==> config.mk <==
export PLATFORM = ihp-sg13g2
export DESIGN_NAME = wb_port_arbiter
export DESIGN_NICKNAME = d
export VERILOG_FILES = /design/src/rtl/wb_port_arbiter.sv
export SDC_FILE = /design/constraint.sdc
export NUM_CORES = 1
export LEC_CHECK = 0
export BUFFER_PORTS_ARGS = -buffer_cell sg13g2_buf_2
export CAP_MARGIN = 0
export CELL_PAD_IN_SITES_DETAIL_PLACEMENT = 0
export CELL_PAD_IN_SITES_GLOBAL_PLACEMENT = 2
export CORE_AREA = 18 18 188 191
export DETAILED_ROUTE_END_ITERATION = 8
export DIE_AREA = 0 0 206 209
export PLACE_DENSITY = 0.89
export REMOVE_ABC_BUFFERS = 1
export SYNTH_ARGS = -nofsm -noshare
export SYNTH_HDL_FRONTEND = slang
export SYNTH_SLANG_ARGS = --single-unit
export TNS_END_PERCENT = 100
==> constraint.sdc <==
create_clock -name clk -period 1.6 [get_ports clk]
set_input_delay 0 -clock clk [delete_from_list [all_inputs] [get_ports clk]]
set_output_delay 0 -clock clk [all_outputs]
set_load 0.01 [all_outputs]
==> src/rtl/wb_port_arbiter.sv <==
// Write-back port arbiter: shares one register-file write port between MEM_WB and a multi-cycle result FIFO.
// Optional starvation guard enabled by defining WB_ARB_STARVE_GUARD_EN.
package wb_arb_pkg;
   typedef logic [4:0] reg_idx_t;
endpackage

module wb_port_arbiter
   import wb_arb_pkg::*;
#(
   parameter int MC_FIFO_DEPTH = 2,
   parameter int STARVE_LIMIT  = 4
) (
   input  logic        clk,
   input  logic        rst,
   input  logic        wb_RegWrite,
   input  reg_idx_t    wb_rd,
   input  logic [31:0] wb_Rd,
   input  logic        mc_issue,
   input  reg_idx_t    mc_issue_rd,
   input  logic        mc_valid,
   input  reg_idx_t    mc_rd,
   input  logic [31:0] mc_Rd,
   output logic        mc_ready,
   input  reg_idx_t    id_rs1,
   input  reg_idx_t    id_rs2,
   output logic        hazard_stall,
   output logic        pipe_hold,
   output logic        rf_RegWrite,
   output reg_idx_t    rf_rd,
   output logic [31:0] rf_Rd,
   output logic [31:0] pend_vec
);

   localparam int AW = (MC_FIFO_DEPTH > 1) ? $clog2(MC_FIFO_DEPTH) : 1;
   localparam int CW = AW + 1;

   reg_idx_t    fifo_rd_q   [MC_FIFO_DEPTH];
   reg_idx_t    fifo_rd_d   [MC_FIFO_DEPTH];
   logic [31:0] fifo_data_q [MC_FIFO_DEPTH];
   logic [31:0] fifo_data_d [MC_FIFO_DEPTH];
   logic [AW-1:0] wr_ptr_q, wr_ptr_d;
   logic [AW-1:0] rd_ptr_q, rd_ptr_d;
   logic [CW-1:0] count_q, count_d;
   logic [31:0]   pend_q, pend_d;

   logic        empty;
   logic        full;
   logic        push;
   logic        pop;
   logic        wb_win;
   reg_idx_t    head_rd;
   logic [31:0] head_data;

   always_comb begin
      empty     = (count_q == '0);
      full      = (count_q == CW'(MC_FIFO_DEPTH));
      head_rd   = fifo_rd_q[rd_ptr_q];
      head_data = fifo_data_q[rd_ptr_q];
      mc_ready  = !full;
      wb_win    = wb_RegWrite && (wb_rd != '0);
   end

`ifdef WB_ARB_STARVE_GUARD_EN
   localparam int SW = $clog2(STARVE_LIMIT + 1);

   logic [SW-1:0] starve_cnt_q, starve_cnt_d;

   always_comb begin
      pipe_hold = !rst && !empty && (starve_cnt_q >= SW'(STARVE_LIMIT));
   end

   always_comb begin
      starve_cnt_d = starve_cnt_q;
      if (empty || pop) begin
         starve_cnt_d = '0;
      end else if (starve_cnt_q < SW'(STARVE_LIMIT)) begin
         starve_cnt_d = starve_cnt_q + SW'(1);
      end
   end

   always_ff @(posedge clk) begin
      if (rst) begin
         starve_cnt_q <= '0;
      end else begin
         starve_cnt_q <= starve_cnt_d;
      end
   end
`else
   logic unused_starve_limit;

   assign unused_starve_limit = (STARVE_LIMIT > 0);

   always_comb begin
      pipe_hold = 1'b0;
   end
`endif

   // A held MEM_WB request yields to the FIFO head; otherwise the pipeline goes first.
   always_comb begin
      pop         = 1'b0;
      rf_RegWrite = 1'b0;
      rf_rd       = '0;
      rf_Rd       = '0;
      if (!rst) begin
         if (pipe_hold && !empty) begin
            pop = 1'b1;
         end else if (wb_win) begin
            rf_RegWrite = 1'b1;
            rf_rd       = wb_rd;
            rf_Rd       = wb_Rd;
         end else if (!empty) begin
            pop = 1'b1;
         end
      end
      if (pop) begin
         rf_RegWrite = 1'b1;
         rf_rd       = head_rd;
         rf_Rd       = head_data;
      end
   end

   // Results for x0 are acknowledged but never stored.
   always_comb begin
      push = !rst && mc_valid && mc_ready && (mc_rd != '0);
   end

   always_comb begin
      fifo_rd_d   = fifo_rd_q;
      fifo_data_d = fifo_data_q;
      wr_ptr_d    = wr_ptr_q;
      rd_ptr_d    = rd_ptr_q;
      if (push) begin
         fifo_rd_d[wr_ptr_q]   = mc_rd;
         fifo_data_d[wr_ptr_q] = mc_Rd;
         wr_ptr_d              = wr_ptr_q + AW'(1);
      end
      if (pop) begin
         rd_ptr_d = rd_ptr_q + AW'(1);
      end
      count_d = count_q + CW'(push) - CW'(pop);
   end

   // Set is applied after clear so a same-cycle reissue keeps the index pending.
   always_comb begin
      pend_d = pend_q;
      if (pop) begin
         pend_d[head_rd] = 1'b0;
      end
      if (!rst && mc_issue && (mc_issue_rd != '0)) begin
         pend_d[mc_issue_rd] = 1'b1;
      end
      pend_d[0] = 1'b0;
   end

   always_comb begin
      hazard_stall = (pend_q[id_rs1] && (id_rs1 != '0)) ||
                     (pend_q[id_rs2] && (id_rs2 != '0));
      pend_vec     = pend_q;
   end

   always_ff @(posedge clk) begin
      if (rst) begin
         wr_ptr_q <= '0;
         rd_ptr_q <= '0;
         count_q  <= '0;
         pend_q   <= '0;
      end else begin
         wr_ptr_q <= wr_ptr_d;
         rd_ptr_q <= rd_ptr_d;
         count_q  <= count_d;
         pend_q   <= pend_d;
      end
   end

   always_ff @(posedge clk) begin
      fifo_rd_q   <= fifo_rd_d;
      fifo_data_q <= fifo_data_d;
   end

endmodule

=== Word-level counts from Yosys, hierarchy flattened ===
Cells that the tools add are included.

* Register bits: 110
* Logic and storage cells: 82

* Add/sub/neg operators: 4
* Muxes and demuxes: 34
* Equal/unequal tests: 1
* Bitwise logic cells: 5
* Reductions and logical operators: 20
* $lt $le $gt $ge: 9

{| class="wikitable"
|+ Operator list
! cell !! count
|-
| 2-to-1 mux 32 bit || 9
|-
| bitwise mux 64 bit || 1
|-
| 2-to-1 mux 5 bit || 7
|-
| AND 32 bit || 1
|-
| demux 32 bit (select 1 bit) || 1
|-
| NOT 32 bit || 1
|-
| OR 32 bit || 1
|-
| nonzero test 5 bit || 5
|-
| < comparator 5 x 6 -> 1 bit, second input constant || 4
|-
| logical AND 1 bit || 11
|-
| binary-select mux 1 bit (select 5 bit) || 2
|-
| bitwise mux 10 bit || 1
|-
| demux 1 bit (select 5 bit) || 2
|-
| greater-or-equal comparator 5 x 1 -> 1 bit, second input constant || 2
|-
| 2-to-1 mux 1 bit || 10
|-
| demux 5 bit (select 1 bit) || 1
|-
| greater-or-equal comparator 2 bit, second input constant || 2
|-
| NOT 1 -> 2 bit || 2
|-
| adder 1 bit, second input constant || 2
|-
| adder 2 x 1 -> 2 bit || 1
|-
| equality test 2 bit, second input constant || 1
|-
| zero test 1 bit || 2
|-
| zero test 2 bit || 1
|-
| < comparator 2 x 1 -> 1 bit, second input constant || 1
|-
| other kinds (2) || 2
|}

=== Longest topological paths before layout ===
Gate-level depths: netlist (run 1).

* Depth in word-level cells: 13
* Gate-level depth with buffers: 9

=== Worst setup path after synthesis (run 1) ===
OpenSTA, ideal clock, no wires.

* Path type: flip-flop to flip-flop
* From: register count_q[0]
* To: register fifo_data_q[16] in the netlist's numbering
* Data arrival time: 0.936 ns
* Cell stages (with the launch flop): 9
* Setup time: 0.118 ns
* Buffers on the path: 4
* Data required time: 1.482 ns
* Path slack: 0.546 ns
* Period minus slack after synthesis: 1.054 ns
* Path through: dfrbpq_1 > buf_4 > inv_1 > a221oi_1 > buf_2 > nand2_2 > buf_4 > buf_8 > mux2_1

* Longest elaborated chain between the ends: 4

{| class="wikitable"
|+ RTL lines
! what !! line !! source
|-
| from (decl) || 43 || <nowiki>logic [CW-1:0] count_q, count_d;</nowiki>
|-
| from (signal assigned) || 170 || <nowiki>count_q <= count_d;</nowiki>
|-
| equality test 2 bit || 56 || <nowiki>full = (count_q == CW'(MC_FIFO_DEPTH));</nowiki>
|-
| zero test 1 bit || 59 || <nowiki>mc_ready = !full;</nowiki>
|-
| logical AND 1 bit (2 in series) || 124 || <nowiki>push = !rst && mc_valid && mc_ready && (mc_rd != '0);</nowiki>
|-
| to (signal assigned) || 177 || <nowiki>fifo_data_q <= fifo_data_d;</nowiki>
|-
| to (decl) || 39 || <nowiki>logic [31:0] fifo_data_q [MC_FIFO_DEPTH];</nowiki>
|}

No other way between the ends.
A chain may end at the register's enable or synchronous reset.

=== Worst setup path after layout (run 1) ===
* From: register rd_ptr_q
* To: output port rf_Rd[9]

* Longest elaborated chain between the ends: 5

{| class="wikitable"
|+ RTL lines
! what !! line !! source
|-
| from (decl) || 42 || <nowiki>logic [AW-1:0] rd_ptr_q, rd_ptr_d;</nowiki>
|-
| from (signal assigned) || 169 || <nowiki>rd_ptr_q <= rd_ptr_d;</nowiki>
|-
| NOT 1 -> 2 bit (implied by the code) || 58 || <nowiki>head_data = fifo_data_q[rd_ptr_q];</nowiki>
|-
| 2-to-1 mux 32 bit (implied by the code) (3 in series) || 58 ||
|-
| 2-to-1 mux 32 bit || 115 || <nowiki>if (pop) begin</nowiki>
|-
| to (decl) || 30 || <nowiki>output logic [31:0] rf_Rd,</nowiki>
|}

No other way between the ends. The select of a mux whose other input is x is not followed.

==> results.sh, run 1 <==
export IMPL_postCtsSetupRepairBufs=0
export IMPL_crit_start="rd_ptr_q$_SDFFE_PP0P_"
export IMPL_final_layout_size_suffix_gt1_share_pct=20.0
export IMPL_clock_sinks=109
export IMPL_post_drt_wl_per_cell_um=26.9
export IMPL_grt_start_max_net_pins=17
export IMPL_power_switching_w=0.00145
export IMPL_r2r_end="fifo_data_q[57]$_DFFE_PP_"
export IMPL_root_buffer="buf_8"
export IMPL_final_antenna_net_count=0
export IMPL_cts_tree="done"
export IMPL_fin_crit_ps=1420
export IMPL_fanout_violations=1
export IMPL_worst_pin_slew_ps=468
export IMPL_tap_cells=0
export IMPL_hpwl_um=21000
export IMPL_seqPwrFrac_pct=57.1
export IMPL_vias_per_cell=5.62
export IMPL_end_kind="output pin"
export IMPL_synth_cells=618
export IMPL_p_comb_share_pct=14.0
export IMPL_max_slew_margin_rel_pct=81.3
export IMPL_cts_htree_levels=4
export IMPL_synth_area_um2=11000
export IMPL_ys_seq_area_share_pct=48.4
export IMPL_p_sw_share_pct=18.4
export IMPL_critPathKind="register to output pin"
export IMPL_layout_nets=1049
export IMPL_maxSlewViolCount=0
export IMPL_cts_buffers=17
export IMPL_pwr_share_clk_pct=28.9
export IMPL_crit_path_start_kind="register"
export IMPL_required_ps=1600
export IMPL_p_int_w=0.00640
export IMPL_finalNonFillerCells=956
export IMPL_hold_path_class="input pin to register"
export IMPL_p_leak_nw=982
export IMPL_initial_core_util_pct=38.3
export IMPL_powerDensity_nw_per_um2=537
export IMPL_clock_latency_ps=300
export IMPL_die_area_um2=43100
export IMPL_drc=0
export IMPL_core_area_um2=28800
export IMPL_ios=167
export IMPL_cp_max_fo=8
export IMPL_cts_max_path_buffers=2
export IMPL_status="finished with violations"
export IMPL_wl_metal3_um=11500
export IMPL_gp_congestion=0.571
export IMPL_grt_pass1_wl_um=39000
export IMPL_rows=45
export IMPL_grt_pass1_vias=5658
export IMPL_vias=5368
export IMPL_firstDrtPassIters=4
export IMPL_rsz0062_at_grt="no"
export IMPL_max_cap_violations=0
export IMPL_ir_drop_uv=39800
export IMPL_worstPathArrival_ps=1420
export IMPL_io_buffers=164
export IMPL_fin_util_pct=50.7
export IMPL_final_hold_viol_count=0
export IMPL_synth_seq_cells=109
export IMPL_rr_worst_depth=7
export IMPL_wl_metal2_um=13600
export IMPL_wl_metal4_um=507
export IMPL_antenna_found_initial=0
export IMPL_diodes=0
export IMPL_violations="max-fanout violations"
export IMPL_timing_rr_start="count_q[0]$_SDFF_PP0_"
export IMPL_max_freq_ghz=0.705
export IMPL_dp_cells=896
export IMPL_grtUsageTotal_pct=7.80
export IMPL_cts_clk_slew_worst_paths_ps=30
export IMPL_synth_distinct_cells=31
export IMPL_die_x_um=206
export IMPL_syn_to_final_growth_pct=32.4
export IMPL_r2r_setup_slack_ps=290
export IMPL_drt_iter0_markers=185
export IMPL_die_y_um=209
export IMPL_crit_path_end="rf_Rd[9]"
export IMPL_setup_viol=0
export IMPL_syn_area_per_cell_um2=17.9
export IMPL_postRouteWirelength_um=25700
export IMPL_overflow=0
export IMPL_clock_skew_ps=6.51
export IMPL_yosys_warnings=1
export IMPL_fin_crit_sh_pct=88.7
==> stage by stage <==
| step | total power [W] | instance area, um2 | hold WS [ps] | setup TNS (ps) | setup slack [ps] |
|---|---|---|---|---|---|
| after floorplan | 0.00514 | 11300 | 35.3 | -11300 | -250 |
| after global placement | 0.00551 | 13200 | 201 | 0 | 269 |
| after detailed placement | 0.00555 | 13200 | 202 | 0 | 246 |
| after CTS | 0.00790 | 14600 | 3.79 | 0 | 7.22 |
| after global routing | 0.00814 | 14600 | 1.20 | 0 | 18.0 |
| final | 0.00785 | 14600 | 17.8 | 0 | 181 |
==> worst min-delay path by stage <==
stage	start	end	slack, ps	cells past startpoint
after detailed placement	mc_Rd[28]	fifo_data_q[28]$_DFFE_PP_	200	2
after global routing	rst	pend_vec[3]$_SDFF_PP0_	1	4
after global placement	mc_Rd[29]	fifo_data_q[61]$_DFFE_PP_	200	2
after CTS	rst	pend_vec[3]$_SDFF_PP0_	4	4
after floorplan	rst	rf_RegWrite	40	1
final	rst	pend_vec[3]$_SDFF_PP0_	20	4
==> final cells by class <==
cell class | count | area (um2)
clock buffer | 17 | 749
clock inverter | 3 | 16.3
fill | 1653 | 14200
inverter | 8 | 43.5
multi-input combinational | 447 | 5070
sequential | 109 | 5340
tie | 111 | 806
timing repair buffer | 261 | 2580
==> state kept, by name, indices dropped and copies added, names as in the netlist <==
| name | flops |
|---|---|
| rd_ptr_q | 1 |
| pend_vec | 31 |
| fifo_rd_q | 10 |
| fifo_data_q | 64 |
| wr_ptr_q | 1 |
| count_q | 2 |
==> power groups by stage <==
| stage | logic, W | registers (W) | clock network [W] |
|---|---|---|---|
| final | 0.00110 | 0.00448 | 0.00227 |
| after global routing | 0.00120 | 0.00453 | 0.00241 |
| after CTS | 0.00109 | 0.00449 | 0.00232 |
| after detailed placement | 0.00103 | 0.00453 | 0 |
| after global placement | 0.00101 | 0.00450 | 0 |
| after floorplan | 0.000668 | 0.00447 | 0 |
==> metal layers <==
metal,part of all wire [%],vias to the layer above,GRT usage [%]
Metal5,0,-,0
Metal1,-,2826,-
Metal2,53,2469,19.2
Metal3,45,73,12.7
Metal4,2.0,0,0
==> critical path: stages, from the launching register on <==
cell	delay [ps]
dfrbpq_1	220
buf_2	120
buf_1	100
buf_1	160
buf_1	180
a21oi_1	130
o21ai_1	110
buf_2	110
==> cells by family (layout without fill, tap and decap cells) <==
family / Yosys count / count (layout) / share of synthesized area (%)
other: 2 / 111 / 0.132
and+or+nand+nor: 196 / 196 / 15.2
muxes: 91 / 91 / 17.1
AOI/OAI and AO/OA: 157 / 157 / 13.3
buffers and inverters: 60 / 289 / 5.51
DFF: 109 / 109 / 48.4
xor gates and xnor gates: 3 / 3 / 0.395
==> cells in the final DEF (no fill, tap or decap), types with 3 or more instances in the layout <==
cell,n
buf_2,170
dfrbpq_1,109
tiehi,109
nand2_1,83
mux2_1,79
o21ai_1,77
a21oi_1,71
buf_1,49
nor2b_1,41
dlygate4sd3_1,40
nor2_1,16
buf_16,16
mux4_1,12
inv_1,11
nand2b_1,11
nand4_1,10
nand3_1,9
nand3b_1,7
a21o_1,6
nor4_1,5
nor3_1,5
or4_1,3
a221oi_1,3
==> Yosys cell counts <==
library cell | n | area [um2]
nand2_1 | 83 | 602
nand2b_1 | 11 | 99.8
or4_1 | 3 | 43.5
nor3_1 | 5 | 45.4
and2_1 | 1 | 9.07
nand4_1 | 10 | 109
nand2b_2 | 1 | 14.5
xor2_1 | 1 | 14.5
nand3b_1 | 7 | 88.9
tiehi | 1 | 7.26
nor2b_1 | 41 | 372
nor4_1 | 5 | 54.4
xnor2_1 | 2 | 29.0
buf_4 | 9 | 131
buf_2 | 13 | 118
nor2_1 | 16 | 116
a21o_1 | 6 | 76.2
buf_8 | 6 | 142
mux2_1 | 79 | 1430
a21oi_1 | 71 | 644
buf_1 | 24 | 174
dfrbpq_1 | 109 | 5340
nand2_2 | 1 | 10.9
mux4_1 | 12 | 457
a221oi_1 | 3 | 43.5
or2_1 | 2 | 18.1
tielo | 1 | 7.26
nand3_1 | 9 | 81.6
inv_1 | 8 | 43.5
or3_1 | 1 | 12.7
o21ai_1 | 77 | 699
==> repair_timing <==
action / in CTS / in global routing
hold buffers: 40 / 0
resized for setup: 0 / 3
endpoints found under the setup margin: 0 / 7
hold endpoints to repair: 78 / 0
(Power assumes the default switching activity.)
==> inputs of run 2 (changes only) <==
--- a/config.mk
+++ b/config.mk
@@ -9,9 +9,10 @@
 export CAP_MARGIN = 0
 export CELL_PAD_IN_SITES_DETAIL_PLACEMENT = 0
 export CELL_PAD_IN_SITES_GLOBAL_PLACEMENT = 2
-export CORE_AREA = 18 18 188 191
+export CORE_AREA = 22 22 192 195
+export CTS_CLUSTER_DIAMETER = 80
 export DETAILED_ROUTE_END_ITERATION = 8
-export DIE_AREA = 0 0 206 209
+export DIE_AREA = 0 0 214 217
 export PLACE_DENSITY = 0.89
 export REMOVE_ABC_BUFFERS = 1
 export SYNTH_ARGS = -nofsm -noshare
==> run 2 against run 1 <==
Compared with the run above:
- the run still ends with max-fanout violations unresolved
- non-clock buffer count up 1
- worst hold slack improved by 5.4 ps
- wire length grew 0.76%
- global-route usage is 0.27 points lower
- die area is 7.9% higher
- largest power group unchanged
==> results.sh, run 2 (synthesis gave the netlist of run 1 again) <==
export IMPL_powerDensity_nw_per_um2=536
export IMPL_max_slew_margin_rel_pct=82.3
export IMPL_end_kind="output pin"
export IMPL_drc=0
export IMPL_postRouteWirelength_um=25900
export IMPL_gp_congestion=0.564
export IMPL_rr_worst_depth=7
export IMPL_grt_pass1_vias=5681
export IMPL_cts_clk_slew_worst_paths_ps=30
export IMPL_die_x_um=214
export IMPL_cts_buffers=17
export IMPL_r2r_end="fifo_data_q[51]$_DFFE_PP_"
export IMPL_final_antenna_net_count=0
export IMPL_clock_skew_ps=8.95
export IMPL_critPathKind="register to output pin"
export IMPL_antenna_found_initial=0
export IMPL_vias=5256
export IMPL_timing_rr_start="count_q[0]$_SDFF_PP0_"
export IMPL_core_area_um2=28900
export IMPL_final_common_cell="buf_2"
export IMPL_rsz0062_at_grt="no"
export IMPL_top_register="fifo_data_q"
export IMPL_setup_viol=0
export IMPL_cp_max_fo=8
export IMPL_layout_nets=1050
export IMPL_grt_start_max_net_pins=17
export IMPL_overflow=0
export IMPL_maxSlewViolCount=0
export IMPL_worstPathArrival_ps=1440
export IMPL_largest_reg_flops=64
export IMPL_tap_cells=0
export IMPL_violations="max-fanout violations"
export IMPL_die_area_um2=46400
export IMPL_ir_drop_uv=6560
export IMPL_totalNegativeSetupSlack_ps=0
export IMPL_pwr_share_clk_pct=29.1
export IMPL_wl_metal3_um=11900
export IMPL_highest_layer="Metal4"
export IMPL_drt_iter0_markers=265
export IMPL_final_layout_size_suffix_gt1_share_pct=20.7
export IMPL_fin_crit_sh_pct=90.0
export IMPL_root_buffer="buf_8"
export IMPL_io_buffers=164
export IMPL_p_comb_share_pct=13.8
export IMPL_syn_to_final_growth_pct=32.5
export IMPL_max_cap_violations=0
export IMPL_grtUsageTotal_pct=7.53
export IMPL_clock_latency_ps=310
export IMPL_cts_tree="done"
export IMPL_hpwl_um=20900
export IMPL_grt_pass1_wl_um=39300
export IMPL_initial_core_util_pct=38.2
export IMPL_status="finished with violations"
export IMPL_required_ps=1600
export IMPL_cts_max_path_buffers=2
export IMPL_vias_per_cell=5.49
export IMPL_firstDrtPassIters=4
export IMPL_whs_path_depth=5
export IMPL_rows=45
export IMPL_diodes=0
export IMPL_p_leak_nw=982
export IMPL_max_freq_ghz=0.695
export IMPL_fanout_violations=1
export IMPL_p_sw_share_pct=18.4
export IMPL_fin_crit_ps=1440
export IMPL_power_switching_w=0.00144
export IMPL_final_hold_viol_count=0
export IMPL_min_from="mc_issue_rd[2]"
export IMPL_die_y_um=217
export IMPL_wl_metal4_um=262
export IMPL_hold_path_class="input pin to register"
export IMPL_clock_sinks=109
export IMPL_fin_util_pct=50.6
export IMPL_p_int_w=0.00640
export IMPL_most_common_layout_cells="175 x buf_2, 109 x tiehi, 108 x dfrbpq_1"
export IMPL_ios=167
export IMPL_r2r_setup_slack_ps=300
export IMPL_cts_htree_levels=4
export IMPL_worst_pin_slew_ps=445
export IMPL_crit_path_start_kind="register"
export IMPL_dp_cells=897
export IMPL_holdPathEnd="pend_vec[7]$_SDFF_PP0_"
export IMPL_post_drt_wl_per_cell_um=27.0
export IMPL_seqPwrFrac_pct=57.2
export IMPL_finalNonFillerCells=957
export IMPL_wl_metal2_um=13700
## run 2: changes by cell type in the layout (fill, tap and decap cells not counted)
cell | before | now
buf_2 | 170 | 175
or2_1 | 2 | 1
dfrbpq_1 | 109 | 108
buf_1 | 49 | 45
or2_2 | 0 | 1
dfrbpq_2 | 0 | 1
## run 2: worst max path at each step
| stage | slack [ps] | cells after the start | start | endpoint |
|---|---|---|---|---|
| global placement | 180 | 8 | wb_rd[4] | rf_Rd[23] |
| global route | 3 | 9 | rd_ptr_q$_SDFFE_PP0P_ | rf_Rd[12] |
| detailed placement | 190 | 8 | wb_rd[4] | rf_Rd[29] |
| floorplan | -250 | 5 | rd_ptr_q$_SDFFE_PP0P_ | pend_vec[2]$_SDFF_PP0_ |
| CTS | 2 | 9 | rd_ptr_q$_SDFFE_PP0P_ | rf_Rd[12] |
| finish | 160 | 9 | rd_ptr_q$_SDFFE_PP0P_ | rf_Rd[23] |
## run 2: area by class of cell
class / instances / area, um2
inverter: 8 / 43.5
tie: 111 / 806
multi-input combinational: 447 / 5080
fill: 1672 / 14300
clock buffer: 17 / 749
sequential: 109 / 5340
clock inverter: 3 / 16.3
timing repair buffer: 262 / 2600
## run 2: per-stage QoR
stage	setup slack (ps)	total power, W	hold slack [ps]	instance area (um2)
floorplan	-250	0.00514	35.3	11300
global placement	175	0.00553	202	13200
detailed placement	192	0.00554	202	13200
CTS	1.59	0.00790	16.7	14600
global route	2.94	0.00817	8.45	14600
finish	160	0.00785	23.3	14600
## run 2: worst max-delay path, cell delays in order, from the launching register on
cell and delay (ps):
dfrbpq_2 230, buf_2 130, buf_1 130, buf_4 140
buf_1 80, buf_1 110, nor2b_1 50, a21oi_1 90
o21ai_1 70, buf_2 100
## run 2: repair_timing
item                                    4_1_cts  5_1_grt
setup buffers                                 0        0
resized for setup                             1        7
cloned                                        0        0
pin swaps                                     0        0
hold buffers                                 40        0
endpoints found under the setup margin        3       25
hold endpoints to repair                     79        0
## run 2: layer usage
metal | track usage [%] | vias to the layer above
Metal4 | 0 | 0
Metal5 | 0 | -
Metal3 | 12.3 | 54
Metal1 | - | 2831
Metal2 | 18.4 | 2371
## run 2: power by group through the flow
stage	Sequential, W	Combinational, W	Clock [W]
finish	0.00448	0.00108	0.00228
global route	0.00453	0.00120	0.00244
CTS	0.00449	0.00108	0.00232
detailed placement	0.00453	0.00101	0
global placement	0.00452	0.00101	0
floorplan	0.00447	0.000668	0
